==> config.mk <==
export PLATFORM = ihp-sg13g2
export DESIGN_NAME = ad4008_sample_averager_flat
export DESIGN_NICKNAME = d
export VERILOG_FILES = /design/src/rtl/ad4008_pkg.sv /design/src/rtl/ad4008_sample_averager_if.sv /design/src/rtl/ad4008_avg_holdreg.sv /design/src/rtl/ad4008_sample_averager.sv /design/src/flat_wrapper.sv
export SDC_FILE = /design/constraint.sdc
export NUM_CORES = 1
export LEC_CHECK = 0
export BUFFER_PORTS_ARGS = -buffer_cell sg13g2_buf_2
export CAP_MARGIN = 20
export CORE_AREA = 18 18 124 127
export CTS_CLUSTER_DIAMETER = 120
export CTS_CLUSTER_SIZE = 6
export DETAILED_ROUTE_END_ITERATION = 6
export DIE_AREA = 0 0 142 145
export GPL_TIMING_DRIVEN = 1
export PLACE_DENSITY = 0.92
export SYNTH_ARGS = -nofsm -noshare
export SYNTH_HDL_FRONTEND = slang
export SYNTH_SLANG_ARGS = --single-unit
export TNS_END_PERCENT = 30
==> constraint.sdc <==
create_clock -name clk -period 2.2 [get_ports clk]
set_input_delay 0.44 -clock clk [delete_from_list [all_inputs] [get_ports clk]]
set_output_delay 0.44 -clock clk [all_outputs]
set_load 0.005 [all_outputs]
==> src/rtl/ad4008_pkg.sv <==
// ad4008_pkg: shared types for the AD4008 readout chain.
// Holds the default sample width, the sample type used by the readout driver
// and the averager state enum. Optional feature macro used by this chain:
// AD4008_MINMAX_EN (per-window min/max tracking in the averager).
package ad4008_pkg;

  localparam int AD4008_ADC_WIDTH = 16;

  typedef logic [AD4008_ADC_WIDTH-1:0] sample_t;

  typedef enum logic {
    ST_IDLE  = 1'b0,
    ST_ACCUM = 1'b1
  } avg_state_t;

  // Number of samples in one boxcar window for a given log2 window length.
  function automatic int windowLength(input int log2n);
    return 1 << log2n;
  endfunction

endpackage

==> src/rtl/ad4008_sample_averager_if.sv <==
// ad4008_sample_averager_if: sample strobe input plus decimated valid/ready
// output of the averager. The master modport is the upstream/consumer side,
// the slave modport is the averager itself.
// With AD4008_MINMAX_EN defined the bus also carries min_data/max_data.
interface ad4008_sample_averager_if #(
  parameter int ADC_WIDTH = 16,
  parameter int LOG2_N    = 4
) ();

  logic [ADC_WIDTH-1:0] sample_in;
  logic                 sample_valid;
  logic                 enable;
  logic [ADC_WIDTH-1:0] avg_data;
  logic                 avg_valid;
  logic                 avg_ready;
  logic [LOG2_N:0]      sample_count;
  logic                 overrun;
  logic                 overrun_clear;
`ifdef AD4008_MINMAX_EN
  logic [ADC_WIDTH-1:0] min_data;
  logic [ADC_WIDTH-1:0] max_data;
`endif

  modport master (
    output sample_in,
    output sample_valid,
    output enable,
    output avg_ready,
    output overrun_clear,
    input  avg_data,
    input  avg_valid,
    input  sample_count,
`ifdef AD4008_MINMAX_EN
    input  min_data,
    input  max_data,
`endif
    input  overrun
  );

  modport slave (
    input  sample_in,
    input  sample_valid,
    input  enable,
    input  avg_ready,
    input  overrun_clear,
    output avg_data,
    output avg_valid,
    output sample_count,
`ifdef AD4008_MINMAX_EN
    output min_data,
    output max_data,
`endif
    output overrun
  );

endinterface

==> src/rtl/ad4008_avg_holdreg.sv <==
// ad4008_avg_holdreg: one-deep output holding register for the averager.
// A completed window result is accepted when the register is empty or is
// being emptied by a handshake in the same cycle; otherwise it is dropped and
// the sticky overrun flag is raised. With AD4008_MINMAX_EN defined the
// window min/max travel alongside the average under the same rules.
module ad4008_avg_holdreg
  import ad4008_pkg::*;
#(
  parameter int ADC_WIDTH = AD4008_ADC_WIDTH
) (
  input  logic                 clk,
  input  logic                 sreset,
  input  logic                 i_load,
  input  logic [ADC_WIDTH-1:0] i_avg,
`ifdef AD4008_MINMAX_EN
  input  logic [ADC_WIDTH-1:0] i_min,
  input  logic [ADC_WIDTH-1:0] i_max,
  output logic [ADC_WIDTH-1:0] o_min,
  output logic [ADC_WIDTH-1:0] o_max,
`endif
  input  logic                 i_ready,
  input  logic                 i_overrunClear,
  output logic                 o_valid,
  output logic [ADC_WIDTH-1:0] o_data,
  output logic                 o_overrun
);

  logic                 r_valid;
  logic [ADC_WIDTH-1:0] r_data;
  logic                 r_overrun;
`ifdef AD4008_MINMAX_EN
  logic [ADC_WIDTH-1:0] r_min;
  logic [ADC_WIDTH-1:0] r_max;
`endif

  logic w_xfer;
  logic w_accept;
  logic w_drop;

  assign w_xfer   = r_valid & i_ready;
  assign w_accept = i_load & (~r_valid | w_xfer);
  assign w_drop   = i_load & r_valid & ~i_ready;

  // Load/keep the pending result and track valid plus the sticky overrun flag.
  always_ff @(posedge clk) begin
    if (sreset) begin
      r_valid   <= 1'b0;
      r_data    <= '0;
      r_overrun <= 1'b0;
`ifdef AD4008_MINMAX_EN
      r_min     <= '0;
      r_max     <= '0;
`endif
    end else begin
      if (w_accept) begin
        r_valid <= 1'b1;
        r_data  <= i_avg;
`ifdef AD4008_MINMAX_EN
        r_min   <= i_min;
        r_max   <= i_max;
`endif
      end else if (w_xfer) begin
        r_valid <= 1'b0;
      end

      if (w_drop) begin
        r_overrun <= 1'b1;
      end else if (i_overrunClear) begin
        r_overrun <= 1'b0;
      end
    end
  end

  assign o_valid   = r_valid;
  assign o_data    = r_data;
  assign o_overrun = r_overrun;
`ifdef AD4008_MINMAX_EN
  assign o_min     = r_min;
  assign o_max     = r_max;
`endif

endmodule

==> src/rtl/ad4008_sample_averager.sv <==
// ad4008_sample_averager: boxcar-averages 2**LOG2_N consecutive AD4008
// samples and presents the decimated result through ad4008_avg_holdreg.
// The accumulator and IDLE/ACCUM state machine live here.
// Optional feature macro: AD4008_MINMAX_EN adds per-window unsigned
// min_data/max_data alongside avg_data.
module ad4008_sample_averager
  import ad4008_pkg::*;
#(
  parameter int ADC_WIDTH = AD4008_ADC_WIDTH,
  parameter int LOG2_N    = 4
) (
  input  logic                      clk,
  input  logic                      sreset,
  ad4008_sample_averager_if.slave   bus
);

  localparam int ACC_W = ADC_WIDTH + LOG2_N;
  localparam int CNT_W = LOG2_N + 1;
  localparam int N     = windowLength(LOG2_N);
  localparam logic [CNT_W-1:0] LAST_CNT = CNT_W'(N - 1);

  avg_state_t           r_state;
  logic [ACC_W-1:0]     r_acc;
  logic [CNT_W-1:0]     r_count;
  logic                 r_done;
  logic [ADC_WIDTH-1:0] r_result;

  logic [ACC_W-1:0]     w_sum;
  logic [ADC_WIDTH-1:0] w_avg;
  logic                 w_last;

  // The sum is as wide as N full-scale samples, so it cannot wrap; the
  // average is the truncating right shift by LOG2_N.
  assign w_sum  = r_acc + ACC_W'(bus.sample_in);
  assign w_avg  = ADC_WIDTH'(w_sum >> LOG2_N);
  assign w_last = (r_count == LAST_CNT);

`ifdef AD4008_MINMAX_EN
  logic [ADC_WIDTH-1:0] r_minRun;
  logic [ADC_WIDTH-1:0] r_maxRun;
  logic [ADC_WIDTH-1:0] r_resMin;
  logic [ADC_WIDTH-1:0] r_resMax;
  logic [ADC_WIDTH-1:0] w_minNext;
  logic [ADC_WIDTH-1:0] w_maxNext;

  // Running min/max including the current sample; the first sample of a
  // window re-seeds both trackers.
  always_comb begin
    w_minNext = bus.sample_in;
    w_maxNext = bus.sample_in;
    if (r_count != '0) begin
      if (r_minRun < bus.sample_in) w_minNext = r_minRun;
      if (r_maxRun > bus.sample_in) w_maxNext = r_maxRun;
    end
  end
`endif

  // Window state machine: accumulate on strobes while enabled, emit a one-cycle
  // completion pulse with the result on the Nth sample, restart immediately.
  always_ff @(posedge clk) begin
    if (sreset) begin
      r_state  <= ST_IDLE;
      r_acc    <= '0;
      r_count  <= '0;
      r_done   <= 1'b0;
      r_result <= '0;
`ifdef AD4008_MINMAX_EN
      r_minRun <= '0;
      r_maxRun <= '0;
      r_resMin <= '0;
      r_resMax <= '0;
`endif
    end else begin
      r_done <= 1'b0;
      case (r_state)
        ST_IDLE: begin
          r_acc   <= '0;
          r_count <= '0;
          if (bus.enable) begin
            r_state <= ST_ACCUM;
          end
        end
        ST_ACCUM: begin
          if (!bus.enable) begin
            r_state <= ST_IDLE;
            r_acc   <= '0;
            r_count <= '0;
          end else if (bus.sample_valid) begin
            if (w_last) begin
              r_acc    <= '0;
              r_count  <= '0;
              r_done   <= 1'b1;
              r_result <= w_avg;
`ifdef AD4008_MINMAX_EN
              r_resMin <= w_minNext;
              r_resMax <= w_maxNext;
`endif
            end else begin
              r_acc   <= w_sum;
              r_count <= r_count + CNT_W'(1);
`ifdef AD4008_MINMAX_EN
              r_minRun <= w_minNext;
              r_maxRun <= w_maxNext;
`endif
            end
          end
        end
        default: begin
          r_state <= ST_IDLE;
          r_acc   <= '0;
          r_count <= '0;
        end
      endcase
    end
  end

  assign bus.sample_count = r_count;

  ad4008_avg_holdreg #(
    .ADC_WIDTH (ADC_WIDTH)
  ) u_holdreg (
    .clk            (clk),
    .sreset         (sreset),
    .i_load         (r_done),
    .i_avg          (r_result),
`ifdef AD4008_MINMAX_EN
    .i_min          (r_resMin),
    .i_max          (r_resMax),
    .o_min          (bus.min_data),
    .o_max          (bus.max_data),
`endif
    .i_ready        (bus.avg_ready),
    .i_overrunClear (bus.overrun_clear),
    .o_valid        (bus.avg_valid),
    .o_data         (bus.avg_data),
    .o_overrun      (bus.overrun)
  );

endmodule

==> src/flat_wrapper.sv <==
// flat-port wrapper written by rule: the top's interface ports become plain ports
module ad4008_sample_averager_flat import ad4008_pkg::*;
#(
  parameter int ADC_WIDTH = AD4008_ADC_WIDTH,
  parameter int LOG2_N    = 4
)
  (clk, sreset, bus_sample_in, bus_sample_valid, bus_enable, bus_avg_ready, bus_overrun_clear, bus_avg_data, bus_avg_valid, bus_sample_count, bus_overrun);
  ad4008_sample_averager_if #(.ADC_WIDTH(ADC_WIDTH), .LOG2_N(LOG2_N)) bus_i ();
  input  logic clk;
  input  logic sreset;
  input wire logic [$bits(bus_i.sample_in)-1:0] bus_sample_in;
  input wire logic [$bits(bus_i.sample_valid)-1:0] bus_sample_valid;
  input wire logic [$bits(bus_i.enable)-1:0] bus_enable;
  input wire logic [$bits(bus_i.avg_ready)-1:0] bus_avg_ready;
  input wire logic [$bits(bus_i.overrun_clear)-1:0] bus_overrun_clear;
  output wire logic [$bits(bus_i.avg_data)-1:0] bus_avg_data;
  output wire logic [$bits(bus_i.avg_valid)-1:0] bus_avg_valid;
  output wire logic [$bits(bus_i.sample_count)-1:0] bus_sample_count;
  output wire logic [$bits(bus_i.overrun)-1:0] bus_overrun;
  assign bus_i.sample_in = bus_sample_in;
  assign bus_i.sample_valid = bus_sample_valid;
  assign bus_i.enable = bus_enable;
  assign bus_i.avg_ready = bus_avg_ready;
  assign bus_i.overrun_clear = bus_overrun_clear;
  assign bus_avg_data = bus_i.avg_data;
  assign bus_avg_valid = bus_i.avg_valid;
  assign bus_sample_count = bus_i.sample_count;
  assign bus_overrun = bus_i.overrun;
  ad4008_sample_averager #(.ADC_WIDTH(ADC_WIDTH), .LOG2_N(LOG2_N)) u_core (.clk(clk), .sreset(sreset), .bus(bus_i));
endmodule
==> ihp-sg13g2_excerpts/config.mk <==
# Some lines of ihp-sg13g2/config.mk
# A value set with ?= is a default, which the design's own settings replace.
export DONT_USE_CELLS += \
sg13g2_lgcp_1 \
sg13g2_sighold \
sg13g2_slgcp_1 \
sg13g2_dfrbp_2
export CORE_MARGIN ?= 17.5
export PLACE_DENSITY ?= 0.65
export MIN_ROUTING_LAYER    ?= Metal2
export MAX_ROUTING_LAYER    ?= Metal5
==> ihp-sg13g2_excerpts/tech.lef <==
# Some lines of ihp-sg13g2/lef/sg13g2_tech.lef
LAYER Metal2
  TYPE ROUTING ;
  DIRECTION VERTICAL ;
  PITCH 0.48 ;
  WIDTH 0.20 ;
END Metal2
LAYER Metal3
  TYPE ROUTING ;
  DIRECTION HORIZONTAL ;
  PITCH 0.42 ;
  WIDTH 0.20 ;
END Metal3
LAYER Metal4
  TYPE ROUTING ;
  DIRECTION VERTICAL ;
  PITCH 0.48 ;
  WIDTH 0.20 ;
END Metal4
LAYER Metal5
  TYPE ROUTING ;
  DIRECTION HORIZONTAL ;
  PITCH 0.42 ;
  WIDTH 0.20 ;
END Metal5
# Some lines of ihp-sg13g2/lef/sg13g2_stdcell.lef
SITE CoreSite
  CLASS CORE ;
  SIZE 0.48 BY 3.78 ;
END CoreSite
==> ihp-sg13g2_excerpts/setRC.tcl <==
# Some lines of ihp-sg13g2/setRC.tcl
# kohm/um and pF/um, for estimates until the routed wires are extracted.
set_layer_rc -layer Metal2 -resistance 2.53519E-03 -capacitance 1.69121E-04
set_layer_rc -layer Metal3 -resistance 1.54329E-03 -capacitance 1.82832E-04
set_layer_rc -layer Metal4 -resistance 6.31424E-04 -capacitance 1.66454E-04
set_layer_rc -layer Metal5 -resistance 6.84051E-04 -capacitance 8.57431E-05
set_wire_rc -signal -resistance 2.07259E-03 -capacitance 1.73072E-04
set_wire_rc -clock -resistance 2.48603E-03 -capacitance 1.44812E-04
==> ihp-sg13g2_excerpts/cells.lib <==
/* Parts of the Liberty data used for synthesis and timing (excerpt, values as in the source).
   Cells: for some kinds of gate, the type with the most total area after synthesis. It also covers
   part of the worst setup path after layout. Some of that path's arcs have their delay table, in
   full. Where several tables fit an arc's edges, the slowest sets its delay; tables that set no
   delay on this path are left out. The other tables are samples, cut to their first index points.
   Everything else is left out. */
/* ihp-sg13g2/lib/sg13g2_stdcell_typ_1p20V_25C.lib */
library (sg13g2_stdcell_typ_1p20V_25C) {
  delay_model : table_lookup;
  capacitive_load_unit (1,pf);
  leakage_power_unit : "1pW";
  time_unit : "1ns";
  voltage_unit : "1V";
  nom_temperature : 25;
  nom_voltage : 1.2;
  operating_conditions (sg13g2_stdcell_typ_1p20V_25C) {
    process : 1;
    temperature : 25;
    voltage : 1.2;
  }
  power_lut_template (POWER_7x7ds1) {
    variable_1 : input_transition_time;
    variable_2 : total_output_net_capacitance;
  }
  lu_table_template (TIMING_DELAY_7x7ds1) {
    variable_1 : input_net_transition;
    variable_2 : total_output_net_capacitance;
  }
  power_lut_template (passive_POWER_7x1ds1) {
    variable_1 : input_transition_time;
  }
  cell (sg13g2_a21oi_1) {
    area : 9.072;
    cell_leakage_power : 114.477;
    pin (Y) {
      direction : "output";
      function : "!((A1*A2)+B1)";
      max_capacitance : 0.3;
    }
    pin (A1) {
      direction : "input";
      capacitance : 0.00301392;
    }
    pin (A2) {
      direction : "input";
      capacitance : 0.00304949;
    }
    pin (B1) {
      direction : "input";
      capacitance : 0.00287829;
    }
  }
  cell (sg13g2_a221oi_1) {
    area : 14.5152;
    pin (Y) {
      direction : "output";
      function : "!((A1*A2)+(B1*B2)+C1)";
      max_capacitance : 0.3;
      timing () {
        related_pin : "B2";
        timing_sense : negative_unate;
        timing_type : combinational;
        when : "(A1 * !A2 * B1 * !C1)";
        cell_fall (TIMING_DELAY_7x7ds1) {
          index_1 ("0.0186, 0.0966, 0.174, 0.3294, 0.6408, 1.263, 2.5074");
          index_2 ("0.001, 0.0234, 0.039, 0.0648, 0.108, 0.18, 0.3");
          values ( \
            "0.0498867, 0.144557, 0.208951, 0.315094, 0.492748, 0.787983, 1.27972", \
            "0.0800068, 0.18212, 0.247017, 0.353326, 0.530963, 0.826473, 1.31815", \
            "0.100425, 0.214726, 0.282057, 0.389489, 0.567224, 0.862767, 1.35506", \
            "0.129374, 0.268733, 0.343758, 0.457696, 0.638548, 0.934714, 1.42675", \
            "0.1694, 0.353987, 0.444873, 0.575019, 0.771857, 1.07811, 1.5724", \
            "0.220905, 0.479876, 0.597688, 0.762222, 0.994104, 1.3355, 1.85523", \
            "0.286116, 0.650508, 0.818112, 1.03769, 1.33628, 1.75066, 2.34459" \
          );
        }
      }
    }
    pin (A1) {
      direction : "input";
      capacitance : 0.00296655;
    }
    pin (A2) {
      direction : "input";
      capacitance : 0.00300247;
    }
    pin (B1) {
      direction : "input";
      capacitance : 0.00292453;
    }
    pin (B2) {
      direction : "input";
      capacitance : 0.00302059;
    }
    pin (C1) {
      direction : "input";
      capacitance : 0.0028559;
    }
  }
  cell (sg13g2_dfrbpq_1) {
    area : 48.9888;
    cell_leakage_power : 510.516;
    pin (Q) {
      direction : "output";
      function : "IQ";
      max_capacitance : 0.3;
    }
    pin (CLK) {
      direction : "input";
      capacitance : 0.00276968;
      internal_power () {
        rise_power (passive_POWER_7x1ds1) {
          index_1 ("0.0186, 0.0966, 0.174");
          values ( \
            "0.0110468, 0.0106605, 0.0106869" \
          );
        }
      }
    }
    pin (D) {
      direction : "input";
      capacitance : 0.00141962;
    }
    pin (RESET_B) {
      direction : "input";
      capacitance : 0.00508666;
    }
    ff (IQ,IQN) {
      clear : "RESET_B'";
      clocked_on : "CLK";
      next_state : "D";
    }
  }
  cell (sg13g2_nand2_1) {
    area : 7.2576;
    cell_leakage_power : 81.2456;
    pin (Y) {
      direction : "output";
      function : "!(A*B)";
      max_capacitance : 0.3;
      internal_power () {
        related_pin : "B";
        rise_power (POWER_7x7ds1) {
          index_1 ("0.0186, 0.0966, 0.174");
          index_2 ("0.001, 0.0234, 0.039");
          values ( \
            "0.00191815, 0.00206323, 0.00203896", \
            "0.00176814, 0.00192937, 0.00193448", \
            "0.00188254, 0.00186873, 0.00190522" \
          );
        }
      }
    }
    pin (A) {
      direction : "input";
      capacitance : 0.00288593;
    }
    pin (B) {
      direction : "input";
      capacitance : 0.00297812;
    }
  }
  cell (sg13g2_nand4_1) {
    area : 10.8864;
    pin (Y) {
      direction : "output";
      function : "!(A*B*C*D)";
      max_capacitance : 0.3;
      timing () {
        related_pin : "B";
        timing_sense : negative_unate;
        timing_type : combinational;
        cell_fall (TIMING_DELAY_7x7ds1) {
          index_1 ("0.0186, 0.0966, 0.174, 0.3294, 0.6408, 1.263, 2.5074");
          index_2 ("0.001, 0.0234, 0.039, 0.0648, 0.108, 0.18, 0.3");
          values ( \
            "0.0712232, 0.249198, 0.371532, 0.573904, 0.912287, 1.4768, 2.41725", \
            "0.0971045, 0.281225, 0.404159, 0.607289, 0.945852, 1.51009, 2.45048", \
            "0.115536, 0.311595, 0.435433, 0.638403, 0.97753, 1.54208, 2.48256", \
            "0.142168, 0.366828, 0.495835, 0.701153, 1.0408, 1.60588, 2.54714", \
            "0.179651, 0.458491, 0.602686, 0.821321, 1.16821, 1.73442, 2.67545", \
            "0.235331, 0.597597, 0.774187, 1.02576, 1.4034, 1.98936, 2.93715", \
            "0.322433, 0.80121, 1.02814, 1.34115, 1.78887, 2.44142, 3.4374" \
          );
        }
      }
    }
    pin (A) {
      direction : "input";
      capacitance : 0.00287103;
    }
    pin (B) {
      direction : "input";
      capacitance : 0.00301034;
    }
    pin (C) {
      direction : "input";
      capacitance : 0.00302907;
    }
    pin (D) {
      direction : "input";
      capacitance : 0.00299934;
    }
  }
  cell (sg13g2_xnor2_1) {
    area : 14.5152;
    cell_leakage_power : 194.767;
    pin (Y) {
      direction : "output";
      function : "!(A^B)";
      max_capacitance : 0.3;
    }
    pin (A) {
      direction : "input";
      capacitance : 0.00562179;
    }
    pin (B) {
      direction : "input";
      capacitance : 0.00508831;
    }
  }
}
Use of the excerpt's cells after synthesis

Cells by type:

| library cell     | count | total area (sq um) |
|---|---|---|
| dfrbpq_1         | 61    | 2988.3 |
| nand2_1          | 71    | 515.3 |
| a21oi_1          | 52    | 471.7 |
| xnor2_1          | 23    | 333.8 |
| a221oi_1         | 5     | 72.6 |
| nand4_1          | 5     | 54.4 |
| other types (22) | 205   | 1881.2 |
| all cells        | 422   | 6317.4 |

Cell delays on the worst setup path of the routed design

With extracted wires. A load is pins plus wire; the timer also models wire resistance, so a delay can differ from the table's value at that load.

Path type: register to register
Launch clock arrival: 0.3327 ns

Arcs:

| library cell | pins     | transitions  | wire delay to the input (ns) | input transition (ns) | load capacitance (pF) | cell delay (ns) |
|---|---|---|---|---|---|---|
| dfrbpq_1     | CLK -> Q | rise -> rise | 0.0000                       | 0.0326                | 0.0391                | 0.2715 |
| or2_1        | A -> X   | rise -> rise | 0.0010                       | 0.1637                | 0.0080                | 0.1353 |
| nand4_1      | B -> Y   | rise -> fall | 0.0000                       | 0.0454                | 0.0097                | 0.1497 |
| nor4_1       | C -> Y   | fall -> rise | 0.0001                       | 0.1394                | 0.0042                | 0.1696 |
| a221oi_1     | B2 -> Y  | rise -> fall | 0.0000                       | 0.1393                | 0.0154                | 0.1612 |
| a221oi_1     | C1 -> Y  | fall -> rise | 0.0003                       | 0.1415                | 0.0138                | 0.2027 |
| nor2_1       | A -> Y   | rise -> fall | 0.0002                       | 0.2315                | 0.0034                | 0.0850 |
| a221oi_1     | C1 -> Y  | fall -> rise | 0.0000                       | 0.0573                | 0.0113                | 0.1525 |
| o21ai_1      | A1 -> Y  | rise -> fall | 0.0001                       | 0.2022                | 0.0180                | 0.1860 |
| nor2_2       | B -> Y   | fall -> rise | 0.0001                       | 0.1396                | 0.0142                | 0.1113 |
| mux2_1       | S -> X   | rise -> fall | 0.0001                       | 0.0923                | 0.0048                | 0.1812 |
| a21oi_1      | A1 -> Y  | fall -> rise | 0.0000                       | 0.0400                | 0.0034                | 0.0681 |

Arrival: 2.2092 ns
Required time: 2.4058 ns
Setup slack: 0.1966 ns

==> metrics <==
status finished with violations; violated checks max-fanout violations; Yosys reg bits 61; DR iter-0 viols 234; Via density roughly 5.7; CP startpoint u_core.r_acc[7]; I/O pin cnt 45; worst-margin pin slew about 270 ps; Post-Synthesis Cell Area 6318 sq um; vias in the first global route 3,147; Min-Delay Path Class in -> reg; tap cells 0; first-pass GRT wire length 18,490 um; largest net degree at the start of global routing 17; per-cell routed wire length a little over 20 um; Placed Cells 530; max-fanout violation count 1; CTS resizes 0; Die W 142 um; Finished Layout Cells 550; critical path arrival 2210 ps; # diodes 0; cell count after synthesis 422; Critical Path RT around 2400 ps; Initial Util 56.53%; critical path peak fanout 8; root buffer cell buf_4; Worst R2R End u_core.r_acc[19]; post-route ant nets 0; synth warn 1; CP startpoint kind flip-flop; final hold slack ~260 ps; Post-Syn Area per Cell 14.97 sq um; Die H between 100 and 150 um; Critical Path Sink u_core.r_acc[19]; share of post-route cells with drive strength above 1 11.64%; maxcap violations 0; Num Clock Sinks 61; # setup viols final 0; detailed-route DRC error count 0; die footprint 20,590 sq um; register area share after synthesis approximately 47%; critical path class reg -> reg; drt pass-1 iters 4; critical path capture point type flip-flop; Port Buffer Count 44; Peak VDD IR 3.997 mV; Final Hold Viols 0; pwr/cell area 328.6 nW/um^2; Final Slew Violations 0; P_leak 261.9 nW; grt ovf 0; final RePlAce weighted congestion about 0.47; Clock Path Buffers 2; post-cts hold buffer count 0; vias after detailed routing 3,117; CTS Buf Count 17; worst reg2reg startpoint u_core.r_acc[7]; post-detail-place hpwl about 8700 um; R2R Setup Slk 200 ps; gr usage total 7.825%; Distinct cells, synth 28; Post-CTS Setup Inserts 0; DRT Wirelength 11,140 um; Fin Clk Skew 3.886 ps; Core Box Area roughly 11,000 sq um; worst relative slew slack 89.42%; Fill cells around 570; P&R area growth vs syn 19.62%; number of nets in the layout about 570; fmax 0.4992 GHz; CTS tree done; Worst-Skew Late Latency 330 ps; H-tree depth 4; Worst-path clk slew around 30 ps; Cell Rows 28; RSZ-0062 raised after global routing no; shortest period the worst path allows roughly 2000 ps; period utilization 91.06%; initial antenna violation count 0; path depth of the worst reg2reg path 11
## cell families after synthesis
| logic type | after synthesis | share of synthesized area, % |
|---|---|---|
| simple gates | 180 | 23.12 |
| compound gates | 112 | 17.66 |
| flops | 61 | 47.30 |
| buf+inv | 35 | 4.107 |
| xor+xnor | 31 | 7.123 |
| mux | 2 | 0.5744 |
| other cells | 1 | 0.1149 |
## cells in the mapped netlist
library cell   n  area (sq um)
xnor2_1       23         333.8
nand2_1       71         515.3
a21oi_1       52         471.7
nor3_1        14         127.0
nor3_2         1         16.33
nor2b_1        5         45.36
nand3_1        4         36.29
a21o_1        16         203.2
or2_1         12         108.9
buf_1         18         130.6
nor2_1        43         312.1
nor4_1         1         10.89
xor2_1         8         116.1
o21ai_1       31         281.2
dfrbpq_1      61          2988
and2_1        12         108.9
nand4_1        5         54.43
nand2b_1       7         63.50
and2_2         1         10.89
tiehi          1         7.258
a221oi_1       5         72.58
nor2_2         1         10.89
or3_1          2         25.40
mux2_1         2         36.29
a22oi_1        8         86.79
buf_8          2         47.17
inv_1         15         81.65
and4_1         1         14.52
## stage by stage
stage | TNS, ps | util (%) | instance area (sq um) | total power [W] | setup slack (ps)
6_report | 0 | 67.61 | 7557 | 0.002483 | 196.6
4_1_cts | 0 | 67.61 | 7557 | 0.002494 | 212.1
3_3_place_gp | 0 | 63.96 | 7149 | 0.001622 | 97.14
2_1_floorplan | 0 | - | 6753 | 0.001591 | 313.2
3_5_place_dp | -2.117 | 63.96 | 7149 | 0.001626 | -2.117
5_1_grt | 0 | 67.61 | 7557 | 0.002562 | 15.46
## worst min path at each step
| stage | start | to | slack (ps) | cells after the start |
|---|---|---|---|---|
| floorplan | u_core.r_result[10] | u_core.r_result[10] | 270 | 2 |
| global placement | u_core.r_result[9] | u_core.r_result[9] | 280 | 2 |
| detailed placement | u_core.r_result[9] | u_core.r_result[9] | 290 | 2 |
| CTS | bus_enable | u_core.r_state | 250 | 2 |
| global route | bus_enable | u_core.r_state | 240 | 2 |
| finish | bus_enable | u_core.r_state | 260 | 2 |
## registers in the layout, indices dropped and copies added, names as in the netlist
name / count
u_core.bus.sample_count: 5
u_core.r_acc: 20
u_core.r_done: 1
u_core.r_result: 16
u_core.r_state: 1
u_core.u_holdreg.o_data: 16
u_core.u_holdreg.o_overrun: 1
u_core.u_holdreg.o_valid: 1
## cell type report
cell class | instances | area, sq um | share of cell area, %
tie | 61 | 442.7 | 5.858
inverter | 15 | 81.65 | 1.080
timing repair buffer | 68 | 573.4 | 7.587
sequential | 61 | 2988 | 39.54
multi-input combinational | 325 | 3063 | 40.53
clock inverter | 3 | 16.33 | 0.2161
clock buffer | 17 | 391.9 | 5.186
## layout by cell type (no fill, tap or decap), types with 4 or more instances in the layout
| cell | count |
|---|---|
| nand2_1 | 71 |
| dfrbpq_1 | 61 |
| tiehi | 61 |
| a21oi_1 | 52 |
| buf_2 | 44 |
| nor2_1 | 43 |
| o21ai_1 | 31 |
| buf_1 | 24 |
| xnor2_1 | 23 |
| inv_1 | 18 |
| a21o_1 | 16 |
| buf_8 | 16 |
| nor3_1 | 14 |
| or2_1 | 12 |
| and2_1 | 12 |
| a22oi_1 | 8 |
| xor2_1 | 8 |
| nand2b_1 | 7 |
| a221oi_1 | 5 |
| nand4_1 | 5 |
| nor2b_1 | 5 |
| nand3_1 | 4 |
## critical path, cell delays in order (launching register included)
cell	delay, ps
dfrbpq_1	270
or2_1	140
nand4_1	150
nor4_1	170
a221oi_1	160
a221oi_1	200
nor2_1	90
a221oi_1	150
o21ai_1	190
nor2_2	110
mux2_1	180
a21oi_1	70
## power breakdown
part | total [W] | switching [W] | internal, W
clock | 0.000868 | 0.000317 | 0.000551
combinational | 0.000107 | 0.0000684 | 0.0000381
sequential | 0.00151 | 0.00000318 | 0.00151
total | 0.00248 | 0.000388 | 0.00209
## per-layer routing
metal   track usage, %  routed length (um)
Metal5               0                   0
Metal2           20.78                6150
Metal3           11.33                4493
Metal4          0.1757                 491
Power figures use the tool's default switching activity.
